--- src/rtl/tx_frame_encoder.sv ---
// Two-stage TX frame encoder: stage 1 inserts a CRC-12 (covering an implicit
// frame sequence ID for data frames), stage 2 self-synchronously scrambles the body.
module tx_frame_encoder #(
    parameter int FRAME_WIDTH    = 256,
    parameter int PAYLOAD_WIDTH  = 240,
    parameter int FRAME_ID_WIDTH = 8,
    parameter int SCRAMBLE       = 1
) (
    input  logic                      clk,
    input  logic                      rst,
    input  logic [FRAME_WIDTH-1:0]    tx_frame_in,
    input  logic                      crc_err_inject,
    output logic [FRAME_WIDTH-1:0]    tx_frame_out,
    output logic [FRAME_ID_WIDTH-1:0] frame_id,
    output logic                      hdr_err
);

    localparam int CRC_WIDTH  = FRAME_WIDTH - PAYLOAD_WIDTH - 4;
    localparam int MSG_WIDTH  = FRAME_ID_WIDTH + FRAME_WIDTH - CRC_WIDTH;
    localparam int BODY_WIDTH = FRAME_WIDTH - 2;
    localparam int SCR_WIDTH  = 58;

    localparam logic [CRC_WIDTH-1:0]   CRC_POLY    = 12'h80F;
    localparam logic [FRAME_WIDTH-1:0] RESET_FRAME = {2'b10, {(FRAME_WIDTH-2){1'b0}}};

    generate
        if (CRC_WIDTH != 12) begin : g_bad_crc_width
            $error("tx_frame_encoder: FRAME_WIDTH-PAYLOAD_WIDTH-4 must equal 12");
        end
    endgenerate

    // Bit-serial MSB-first CRC, unrolled into a single cycle.
    function automatic logic [CRC_WIDTH-1:0] crc_calc(input logic [MSG_WIDTH-1:0] msg);
        logic [CRC_WIDTH-1:0] c;
        logic                 fb;
        c = '1;
        for (int i = MSG_WIDTH - 1; i >= 0; i--) begin
            fb = c[CRC_WIDTH-1] ^ msg[i];
            c  = {c[CRC_WIDTH-2:0], 1'b0};
            if (fb) begin
                c = c ^ CRC_POLY;
            end
        end
        return c;
    endfunction

    // Returns {next_state, scrambled_body}; body is processed from its MSB down.
    function automatic logic [SCR_WIDTH+BODY_WIDTH-1:0] scramble(
        input logic [BODY_WIDTH-1:0] body,
        input logic [SCR_WIDTH-1:0]  state
    );
        logic [SCR_WIDTH-1:0]  s;
        logic [BODY_WIDTH-1:0] o;
        logic                  b;
        s = state;
        o = body;
        for (int i = BODY_WIDTH - 1; i >= 0; i--) begin
            b    = body[i] ^ s[38] ^ s[57];
            o[i] = b;
            s    = {s[56:0], b};
        end
        return {s, o};
    endfunction

    logic [FRAME_WIDTH-1:0]    s1_frame_q, s1_frame_d;
    logic                      s1_hdr_err_q, s1_hdr_err_d;
    logic                      s1_valid_q;
    logic [FRAME_ID_WIDTH-1:0] frame_id_q, frame_id_d;
    logic [FRAME_WIDTH-1:0]    out_q, out_d;
    logic                      hdr_err_q;
    logic [SCR_WIDTH-1:0]      scr_q, scr_d;

    logic [1:0]                hdr_in;
    logic                      is_data;
    logic [FRAME_ID_WIDTH-1:0] id_field;
    logic [CRC_WIDTH-1:0]      crc_val;

    always_comb begin
        hdr_in       = tx_frame_in[FRAME_WIDTH-1:FRAME_WIDTH-2];
        is_data      = (hdr_in == 2'b01);
        id_field     = is_data ? frame_id_q : '0;
        crc_val      = crc_calc({id_field, tx_frame_in[FRAME_WIDTH-1:CRC_WIDTH]});
        crc_val[0]   = crc_val[0] ^ crc_err_inject;
        s1_frame_d   = {tx_frame_in[FRAME_WIDTH-1:CRC_WIDTH], crc_val};
        s1_hdr_err_d = (hdr_in[1] == hdr_in[0]);
        frame_id_d   = is_data ? frame_id_q + 1'b1 : frame_id_q;
    end

    // The reset frame held in stage 1 bypasses the scrambler and leaves its
    // state untouched, so the first real frame after reset starts from all ones.
    generate
        if (SCRAMBLE != 0) begin : g_scramble
            logic [SCR_WIDTH+BODY_WIDTH-1:0] scr_result;
            always_comb begin
                scr_result = scramble(s1_frame_q[BODY_WIDTH-1:0], scr_q);
                out_d      = s1_frame_q;
                scr_d      = scr_q;
                if (s1_valid_q) begin
                    out_d[BODY_WIDTH-1:0] = scr_result[BODY_WIDTH-1:0];
                    scr_d                 = scr_result[SCR_WIDTH+BODY_WIDTH-1:BODY_WIDTH];
                end
            end
        end else begin : g_bypass
            assign out_d = s1_frame_q;
            assign scr_d = scr_q;
        end
    endgenerate

    always_ff @(posedge clk) begin
        if (rst) begin
            s1_frame_q   <= RESET_FRAME;
            s1_hdr_err_q <= 1'b0;
            s1_valid_q   <= 1'b0;
            frame_id_q   <= '0;
            out_q        <= RESET_FRAME;
            hdr_err_q    <= 1'b0;
            scr_q        <= '1;
        end else begin
            s1_frame_q   <= s1_frame_d;
            s1_hdr_err_q <= s1_hdr_err_d;
            s1_valid_q   <= 1'b1;
            frame_id_q   <= frame_id_d;
            out_q        <= out_d;
            hdr_err_q    <= s1_hdr_err_q & s1_valid_q;
            scr_q        <= scr_d;
        end
    end

    assign tx_frame_out = out_q;
    assign frame_id     = frame_id_q;
    assign hdr_err      = hdr_err_q;

endmodule

--- config.mk ---
export PLATFORM = ihp-sg13g2
export DESIGN_NAME = tx_frame_encoder
export DESIGN_NICKNAME = d
export VERILOG_FILES = /design/src/rtl/tx_frame_encoder.sv
export SDC_FILE = /design/constraint.sdc
export NUM_CORES = 1
export LEC_CHECK = 0
export BUFFER_PORTS_ARGS = -buffer_cell sg13g2_buf_2
export CELL_PAD_IN_SITES_DETAIL_PLACEMENT = 1
export CELL_PAD_IN_SITES_GLOBAL_PLACEMENT = 1
export CORE_ASPECT_RATIO = 1.25
export CORE_MARGIN = 22
export CORE_UTILIZATION = 51
export DETAILED_ROUTE_END_ITERATION = 16
export PLACE_DENSITY = 0.95
export REMOVE_ABC_BUFFERS = 1
export SETUP_SLACK_MARGIN = 0.02
export SYNTH_ARGS = -nofsm -noshare
export SYNTH_HDL_FRONTEND = slang
export SYNTH_SLANG_ARGS = --single-unit
--- constraint.sdc ---
create_clock -name clk -period 12.1 [get_ports clk]
set_input_delay 1.815 -clock clk [delete_from_list [all_inputs] [get_ports clk]]
set_output_delay 1.815 -clock clk [all_outputs]
set_load 0.03 [all_outputs]
==> flow_summary_export.csv, run 1 <==
group,metric,value,unit
worst_hold_path,hold_path_class,"flip-flop to flip-flop",
routing,via_per_inst,5.93,
floorplanning,die-area,0.156,mm2
final_layout,stdcell_area,0.0754,mm2
global_routing,grt_usage,15.8,%
setup_path,critPathLaunchType,"input port",
final_layout,layout_commonest_cell,"xnor2_1",
sta,fin_ws,4.23,ns
sta,rsz0062_at_grt,"no",
final_layout,final_cell_mix,"1,285 x xnor2_1, 581 x dfrbpq_1, 581 x tiehi, 511 x buf_2, 316 x nor2b_1",
sta,min_period,7.87,ns
setup_path,path_delay_family,"XOR/XNOR gates",
setup_path,cp_slowest_cell,"xnor2_1",
routing,ant_nets,0,
cts,cts_buffer_depth,3,
logic_synthesis,synth-seq-cells,581,
routing,route.detailed.wl_per_inst,41.6,um
logic_synthesis,ys_types,29,
setup_path,rr_worst_depth,25,
sta,final_hold_viol_count,0,
cts,cts_made_buffers,90,
final_layout,multi_input_area,0.0324,mm2
sta,relSlewSlack,80.2,%
sta,tightest_slew,0.495,ns
global_routing,grt_max_degree,17,
cts,cts_tree,"built",
worst_hold_path,hold_path_end,"tx_frame_out[254]",
placement,pre_cts_slack,4.02,ns
logic_synthesis,synth_xor_area_share,36.8,%
final_layout,drive_above_1_share,13.1,%
setup_path,r2r-end,"s1_frame_q[11]",
final_layout,fillers,7749,
sta,fin_skew,0.0287,ns
floorplanning,num_rows,103,
final_layout,diodes,0,
setup_path,worstPathArrival,8.10,ns
setup_path,critPathMaxFanout,8,
logic_synthesis,yosys.area_share.simple,11.8,%
setup_path,rrSetupSlack,5.55,ns
cts,cts_setup_buffers,0,
routing,drt_pass1_iterations,5,
global_routing,antenna_found_initial,2,
placement,place_hpwl,153,mm
final_layout,fin_nets,4915,
logic_synthesis,synth_cells,3545,
routing,drc,0,
placement,placed_area,0.0710,mm2
run,drv_cap,0,
global_routing,grt_overflow_total,0,
cts,cts_resized,0,
worst_hold_path,min_from,"s1_frame_q[254]",
routing,drt_iter0_markers,2144,
cts,numClockSinks,581,
sta,period_share,65.0,%
floorplanning,dieHeight,436,um
global_routing,grt_pass1_wl,265,mm
logic_synthesis,muxShareOfSynthArea,0.0606,%
routing,vias,27660,
placement,io_buffers,511,
cts,path_clk_slew,0.03,ns
logic_synthesis,syn_avg_cell_area,17.7,um2
sta,slew_violations,0,
setup_path,end_kind,"flip-flop",
floorplanning,ios,524,
worst_hold_path,hold_depth,1,
final_layout,area_growth,20.0,%
placement,gp_congestion,0.592,
floorplanning,coreArea,0.122,mm2
cts,cts_root_buffer,"buf_16",
sta,maxClockFrequency,127,MHz
cts,worstSkewPairLatency,0.36,ns
setup_path,r2r_start,"frame_id[6]",
setup_path,cpMostUsedCell,"xnor2_1",
setup_path,cp_data_required_time,12.33,ns
outcome,status,"finished, violations left",
setup_path,slowest_delay,0.46,ns
final_layout,seq_area,0.0285,mm2
logic_synthesis,yosysWarnings,1,
outcome,violations,"max-fanout violations",
sta,finalSetupTns,0,ns
cts,htree_levels,4,
floorplanning,fp.dieW,358,um
logic_synthesis,synth_compound_area_share,2.91,%
routing,wirelength,194,mm
cts,ctsHoldBuffers,0,
logic_synthesis,yosysSeqAreaShare,45.3,%
logic_synthesis,synth_comb_area_leader,"XOR/XNOR gates",
setup_path,critical_path_class,"input port to flip-flop",
logic_synthesis,syn_area,0.0629,mm2
global_routing,first_global_vias,27698,
floorplanning,tap_cells,0,
sta,drv_fanout,1,
floorplanning,initial_core_util,51.5,%
final_layout,final_util,61.8,%
sta,setup_violations,0,
setup_path,path_buf_inv,2,
metal layers:
layer	share of wire, %	global-route usage (%)	routed length, um	vias to the layer above
Metal3	42	23.6	81200	1228
Metal2	52	39.8	99900	13462
Metal5	0.19	0	360	-
Metal1	-	-	-	12944
Metal4	6.4	1.47	12500	26
state kept, by name, indices dropped and copies added (netlist names):
name          cells
s1_frame_q      256
tx_frame_out    256
scr_q            58
frame_id          8
hdr_err           1
s1_hdr_err_q      1
s1_valid_q        1
per-stage QoR:
step | std cells | hold slack (ns)
floorplan | 3879 | 0.243
global placement | 4564 | 0.250
detailed placement | 4564 | 0.265
CTS | 4662 | 0.283
global route | 4662 | 0.291
finish | 4662 | 0.285
logic make-up (layout without fill, tap and decap cells):
kind of cell | Yosys count | after routing
xor+xnor | 1593 | 1593
simple gates | 917 | 917
flops | 581 | 581
buf+inv | 252 | 789
compound gates | 200 | 200
other cells | 1 | 581
mux | 1 | 1
final cells by class:
class / instances / area share (%)
Multi-Input combinational cell: 2711 / 42.9
Sequential cell: 581 / 37.7
Timing Repair Buffer: 685 / 7.82
Clock buffer: 98 / 5.86
Tie cell: 581 / 5.59
Inverter: 6 / 0.0433
worst max-delay path by stage:
stage                           from           endpoint  slack [ns]  depth (start not counted)
global placement    tx_frame_in[254]     s1_frame_q[11]        4.30                         28
global route        tx_frame_in[254]     s1_frame_q[11]        3.90                         28
CTS                 tx_frame_in[254]     s1_frame_q[11]        4.48                         28
finish              tx_frame_in[254]     s1_frame_q[11]        4.23                         28
detailed placement  tx_frame_in[254]     s1_frame_q[11]        4.02                         28
floorplan                 s1_valid_q  tx_frame_out[107]        5.40                          3
Yosys cell counts:
cell      number  area share (%)
a21o_1         3           0.061
a21oi_1      122             1.8
a221oi_1       1           0.023
and2_1        37            0.53
and3_1         4           0.081
and4_1         1           0.023
buf_1        224             2.6
buf_16         1           0.072
buf_2         11            0.16
buf_4          5            0.12
buf_8          5            0.19
dfrbpq_1     581              45
inv_1          6           0.052
mux4_1         1           0.061
nand2_1      246             2.8
nand2b_1       3           0.043
nand3_1        6           0.087
nand4_1        2           0.035
nor2_1       288             3.3
nor2b_1      316             4.6
nor3_1         6           0.087
nor4_1         2           0.035
nor4_2         1           0.035
o21ai_1       74             1.1
or2_1          3           0.043
or3_1          2           0.040
tiehi          1           0.012
xnor2_1     1285              30
xor2_1       308             7.1
Power of run 1 is left out: the tool's default activity adds up to more than one toggle a clock period on the data nets, which glitch-free logic cannot reach.
==> run 2: changes to the inputs <==
--- a/config.mk
+++ b/config.mk
@@ -10,9 +10,9 @@
 export CELL_PAD_IN_SITES_GLOBAL_PLACEMENT = 1
 export CORE_ASPECT_RATIO = 1.25
 export CORE_MARGIN = 22
-export CORE_UTILIZATION = 51
+export CORE_UTILIZATION = 43
 export DETAILED_ROUTE_END_ITERATION = 16
-export PLACE_DENSITY = 0.95
+export PLACE_DENSITY = 0.86
 export REMOVE_ABC_BUFFERS = 1
 export SETUP_SLACK_MARGIN = 0.02
 export SYNTH_ARGS = -nofsm -noshare
==> constraint.sdc (replaced) <==
create_clock -name clk -period 6.9 [get_ports clk]
set_input_delay 1.035 -clock clk [delete_from_list [all_inputs] [get_ports clk]]
set_output_delay 1.035 -clock clk [all_outputs]
set_load 0.03 [all_outputs]
==> flow_summary_export.csv, run 2 (same netlist as run 1, synthesis figures left out) <==
group,metric,value,unit
outcome,status,"finished, violations left",
outcome,violations,"max-fanout violations",
cts,htree_levels,4,
global_routing,first_global_vias,26368,
routing,via_per_inst,5.53,
cts,cts_made_buffers,90,
routing,wirelength,181,mm
setup_path,critPathLaunchType,"input port",
placement,gp_congestion,0.586,
cts,path_clk_slew,0.02,ns
setup_path,critical_path_class,"input port to flip-flop",
setup_path,cp_slowest_cell,"xnor2_1",
sta,final_hold_viol_count,0,
global_routing,use_metal2,33.1,%
floorplanning,num_rows,112,
routing,drt_iter0_markers,1735,
final_layout,fin_nets,4926,
setup_path,rrSetupSlack,1.06,ns
final_layout,area_growth,20.1,%
cts,cts_setup_buffers,0,
global_routing,busiest_layer,"Metal2",
cts,cts_root_buffer,"buf_16",
routing,wl_metal2,98.9,mm
sta,slew_violations,0,
sta,setup_violations,0,
placement,place_hpwl,154,mm
routing,wl_metal4,8.89,mm
global_routing,use_metal3,18.4,%
final_layout,multi_input_area,0.0324,mm2
routing,drt_pass1_iterations,5,
sta,drv_fanout,1,
routing,route.detailed.wl_per_inst,38.7,um
routing,drc,0,
global_routing,grt_overflow_total,0,
setup_path,worstPathArrival,6.61,ns
placement,pre_cts_slack,0.309,ns
setup_path,path_delay_family,"XOR/XNOR gates",
final_layout,fillers,9619,
final_layout,diodes,0,
setup_path,slowest_delay,0.36,ns
cts,numClockSinks,581,
sta,fin_ws,0.513,ns
global_routing,grt_usage,12.7,%
final_layout,seq_area,0.0285,mm2
cts,ctsHoldBuffers,0,
routing,vias,25851,
cts,cts_resized,0,
final_layout,drive_above_1_share,13.1,%
cts,cts_buffer_depth,3,
sta,period_share,92.6,%
cts,worstSkewPairLatency,0.36,ns
sta,relSlewSlack,78.0,%
sta,min_period,6.39,ns
routing,route.metal3.wl,72.8,mm
worst_hold_path,hold_path_class,"flip-flop to flip-flop",
global_routing,use_metal4,0.728,%
final_layout,layout_commonest_cell,"xnor2_1",
setup_path,cp_data_required_time,7.12,ns
setup_path,cpMostUsedCell,"xnor2_1",
final_layout,final_cell_mix,"1,285 x xnor2_1, 581 x dfrbpq_1, 581 x tiehi, 511 x buf_2, 316 x nor2b_1",
global_routing,grt_pass1_wl,245,mm
sta,rsz0062_at_grt,"no",
placement,io_buffers,511,
floorplanning,initial_core_util,43.4,%
setup_path,crit_start,"tx_frame_in[254]",
setup_path,r2r_start,"frame_id[3]",
sta,finalSetupTns,0,ns
final_layout,final_util,52.2,%
floorplanning,fp.dieW,386,um
run,drv_cap,0,
sta,tightest_slew,0.552,ns
floorplanning,die-area,0.182,mm2
sta,fin_skew,0.0265,ns
routing,ant_nets,0,
setup_path,path_buf_inv,2,
global_routing,antenna_found_initial,0,
sta,maxClockFrequency,157,MHz
floorplanning,ios,524,
setup_path,end_kind,"flip-flop",
floorplanning,coreArea,0.145,mm2
setup_path,critPathMaxFanout,7,
worst_hold_path,min_from,"s1_frame_q[254]",
floorplanning,dieHeight,471,um
cts,cts_tree,"built",
global_routing,grt_max_degree,17,
floorplanning,tap_cells,0,
==> run 2: cell types whose count changed in the layout (fill, tap and decap cells not counted), sizes merged <==
cell / change
buf: +11
==> run 2: area by class of cell <==
| type | instances | share of cell area (%) |
|---|---|---|
| multi-input cells | 2711 | 42.9 |
| flip-flops and latches | 581 | 37.7 |
| repair buffers | 696 | 7.92 |
| clock buffers | 98 | 5.86 |
| tie cells | 581 | 5.58 |
| inverters | 6 | 0.0433 |
==> run 2: final timing paths <==
kind / endpoint / depth (start not counted)
hold reg to reg: tx_frame_out[254] / 1
setup / recovery: s1_frame_q[11] / 28
hold / removal: tx_frame_out[254] / 1
setup reg to reg: s1_frame_q[11] / 25
==> run 2: worst reg2reg max path, stage by stage, from the launching register on <==
cell	delay (ns)
dfrbpq_1	0.30
xor2_1	0.19
xnor2_1	0.22
a21oi_1	0.16
xnor2_1	0.21
xnor2_1	0.19
xnor2_1	0.39
xor2_1	0.31
xnor2_1	0.28
xnor2_1	0.20
xnor2_1	0.14
xnor2_1	0.37
xnor2_1	0.34
xnor2_1	0.18
xor2_1	0.30
xnor2_1	0.16
xnor2_1	0.25
xnor2_1	0.36
xnor2_1	0.17
xnor2_1	0.18
xnor2_1	0.14
xnor2_1	0.15
xnor2_1	0.13
xnor2_1	0.18
xnor2_1	0.14
nor2_1	0.04
==> run 2: routing by layer <==
layer / up-vias / share of wire [%]
Metal5: - / 0.063
Metal4: 7 / 4.9
Metal3: 750 / 40
Metal2: 12116 / 55
Metal1: 12978 / -
==> run 2: through the flow <==
| step | hold slack, ns | cell area [um2] | instances |
|---|---|---|---|
| after global placement | 0.251 | 71100 | 4575 |
| after CTS | 0.270 | 75500 | 4673 |
| after global routing | 0.275 | 75500 | 4673 |
| after detailed placement | 0.262 | 71100 | 4575 |
| final | 0.267 | 75500 | 4673 |
| after floorplan | 0.243 | 65100 | 3879 |
Power of run 2 is left out for the same reason.
==> run 3: changes to the inputs <==
--- a/config.mk
+++ b/config.mk
@@ -6,7 +6,7 @@
 export NUM_CORES = 1
 export LEC_CHECK = 0
 export BUFFER_PORTS_ARGS = -buffer_cell sg13g2_buf_2
-export CELL_PAD_IN_SITES_DETAIL_PLACEMENT = 1
+export CELL_PAD_IN_SITES_DETAIL_PLACEMENT = 0
 export CELL_PAD_IN_SITES_GLOBAL_PLACEMENT = 1
 export CORE_ASPECT_RATIO = 1.25
 export CORE_MARGIN = 22
==> flow_summary_export.csv, run 3 (same netlist as run 1, synthesis figures left out) <==
group,metric,value,unit
sta,tightest_slew,0.525,ns
sta,fin_skew,0.0201,ns
setup_path,rr_worst_depth,25,
placement,place_hpwl,147,mm
worst_hold_path,hold_path_end,"tx_frame_out[254]",
setup_path,path_buf_inv,2,
setup_path,slowest_delay,0.41,ns
floorplanning,fp.dieW,386,um
final_layout,area_growth,20.1,%
run,drv_cap,0,
setup_path,r2r_start,"frame_id[6]",
routing,wirelength,169,mm
routing,drc,0,
cts,numClockSinks,581,
final_layout,fin_nets,4926,
cts,cts_buffer_depth,3,
worst_hold_path,hold_depth,1,
cts,worstSkewPairLatency,0.35,ns
global_routing,antenna_found_initial,0,
floorplanning,initial_core_util,43.4,%
routing,wl_metal4,7.91,mm
routing,ant_nets,0,
floorplanning,dieHeight,471,um
sta,rsz0062_at_grt,"no",
cts,cts_root_buffer,"buf_16",
global_routing,grt_overflow_total,0,
routing,vias,25151,
floorplanning,ios,524,
setup_path,cp_data_required_time,7.12,ns
routing,top_layer,"Metal5",
sta,finalSetupTns,0,ns
setup_path,critPathMaxFanout,7,
sta,drv_fanout,1,
cts,cts_made_buffers,90,
routing,route.metal3.wl,70.6,mm
final_layout,drive_above_1_share,13.1,%
cts,path_clk_slew,0.02,ns
placement,io_buffers,511,
outcome,status,"finished, violations left",
setup_path,rrSetupSlack,1.04,ns
routing,drt_pass1_iterations,5,
final_layout,layout_commonest_cell,"xnor2_1",
outcome,violations,"max-fanout violations",
global_routing,grt_usage,11.9,%
placement,gp_congestion,0.586,
global_routing,first_global_vias,25176,
sta,fin_hold_ws,0.264,ns
sta,period_share,92.1,%
global_routing,grt_pass1_wl,229,mm
setup_path,critPathLaunchType,"input port",
floorplanning,num_rows,112,
setup_path,cpMostUsedCell,"xnor2_1",
sta,min_period,6.36,ns
cts,cts_setup_buffers,0,
setup_path,end_kind,"flip-flop",
final_layout,fillers,8154,
worst_hold_path,hold_path_class,"flip-flop to flip-flop",
cts,cts_resized,0,
floorplanning,tap_cells,0,
setup_path,path_delay_family,"XOR/XNOR gates",
floorplanning,die-area,0.182,mm2
sta,maxClockFrequency,157,MHz
setup_path,critical_path_class,"input port to flip-flop",
cts,cts_tree,"built",
setup_path,r2r-end,"s1_frame_q[11]",
setup_path,cp_slowest_cell,"xnor2_1",
sta,slew_violations,0,
sta,final_hold_viol_count,0,
routing,via_per_inst,5.38,
final_layout,diodes,0,
routing,drt_iter0_markers,1535,
floorplanning,coreArea,0.145,mm2
cts,ctsHoldBuffers,0,
global_routing,grt_max_degree,17,
routing,wl_metal2,90.7,mm
cts,htree_levels,4,
final_layout,final_util,52.2,%
setup_path,worstPathArrival,6.58,ns
worst_hold_path,min_from,"s1_frame_q[254]",
routing,route.detailed.wl_per_inst,36.2,um
sta,relSlewSlack,79.1,%
sta,setup_violations,0,
final_layout,final_cell_mix,"1,285 x xnor2_1, 581 x dfrbpq_1, 581 x tiehi, 511 x buf_2, 316 x nor2b_1",
[run 3: cell counts in the layout (fill, tap and decap cells not counted)]
Identical to the previous run, type by type.
[run 3: layer usage]
layer	track usage, %	vias to the layer above
Metal4	0.746	15
Metal2	30.1	11488
Metal3	17.9	668
Metal1	-	12980
Metal5	0	-
[run 3: how the worst max path moves through the flow]
stage / startpoint / endpoint / slack, ns / cells past startpoint
floorplan: s1_valid_q / tx_frame_out[107] / 0.20 / 3
global placement: tx_frame_in[252] / s1_frame_q[11] / 0.44 / 26
detailed placement: tx_frame_in[254] / s1_frame_q[11] / 0.36 / 26
CTS: tx_frame_in[254] / s1_frame_q[11] / 0.75 / 26
global route: tx_frame_in[254] / s1_frame_q[11] / 0.27 / 26
finish: tx_frame_in[254] / s1_frame_q[11] / 0.54 / 26
[run 3: area by class of cell]
cell class | instances | area (um2) | share of cell area, %
tie | 581 | 4220 | 5.58
sequential | 581 | 28500 | 37.7
timing repair buffer | 696 | 5980 | 7.92
multi-input combinational | 2711 | 32400 | 42.9
inverter | 6 | 32.7 | 0.0433
clock buffer | 98 | 4420 | 5.86
[run 3: per-stage QoR]
step,std cells,setup WS (ns),instance area (um2)
after floorplan,3879,0.201,65100
after global placement,4575,0.443,71100
after detailed placement,4575,0.363,71100
after CTS,4673,0.755,75500
after global routing,4673,0.269,75500
final,4673,0.542,75500
Power of run 3 is left out for the same reason.
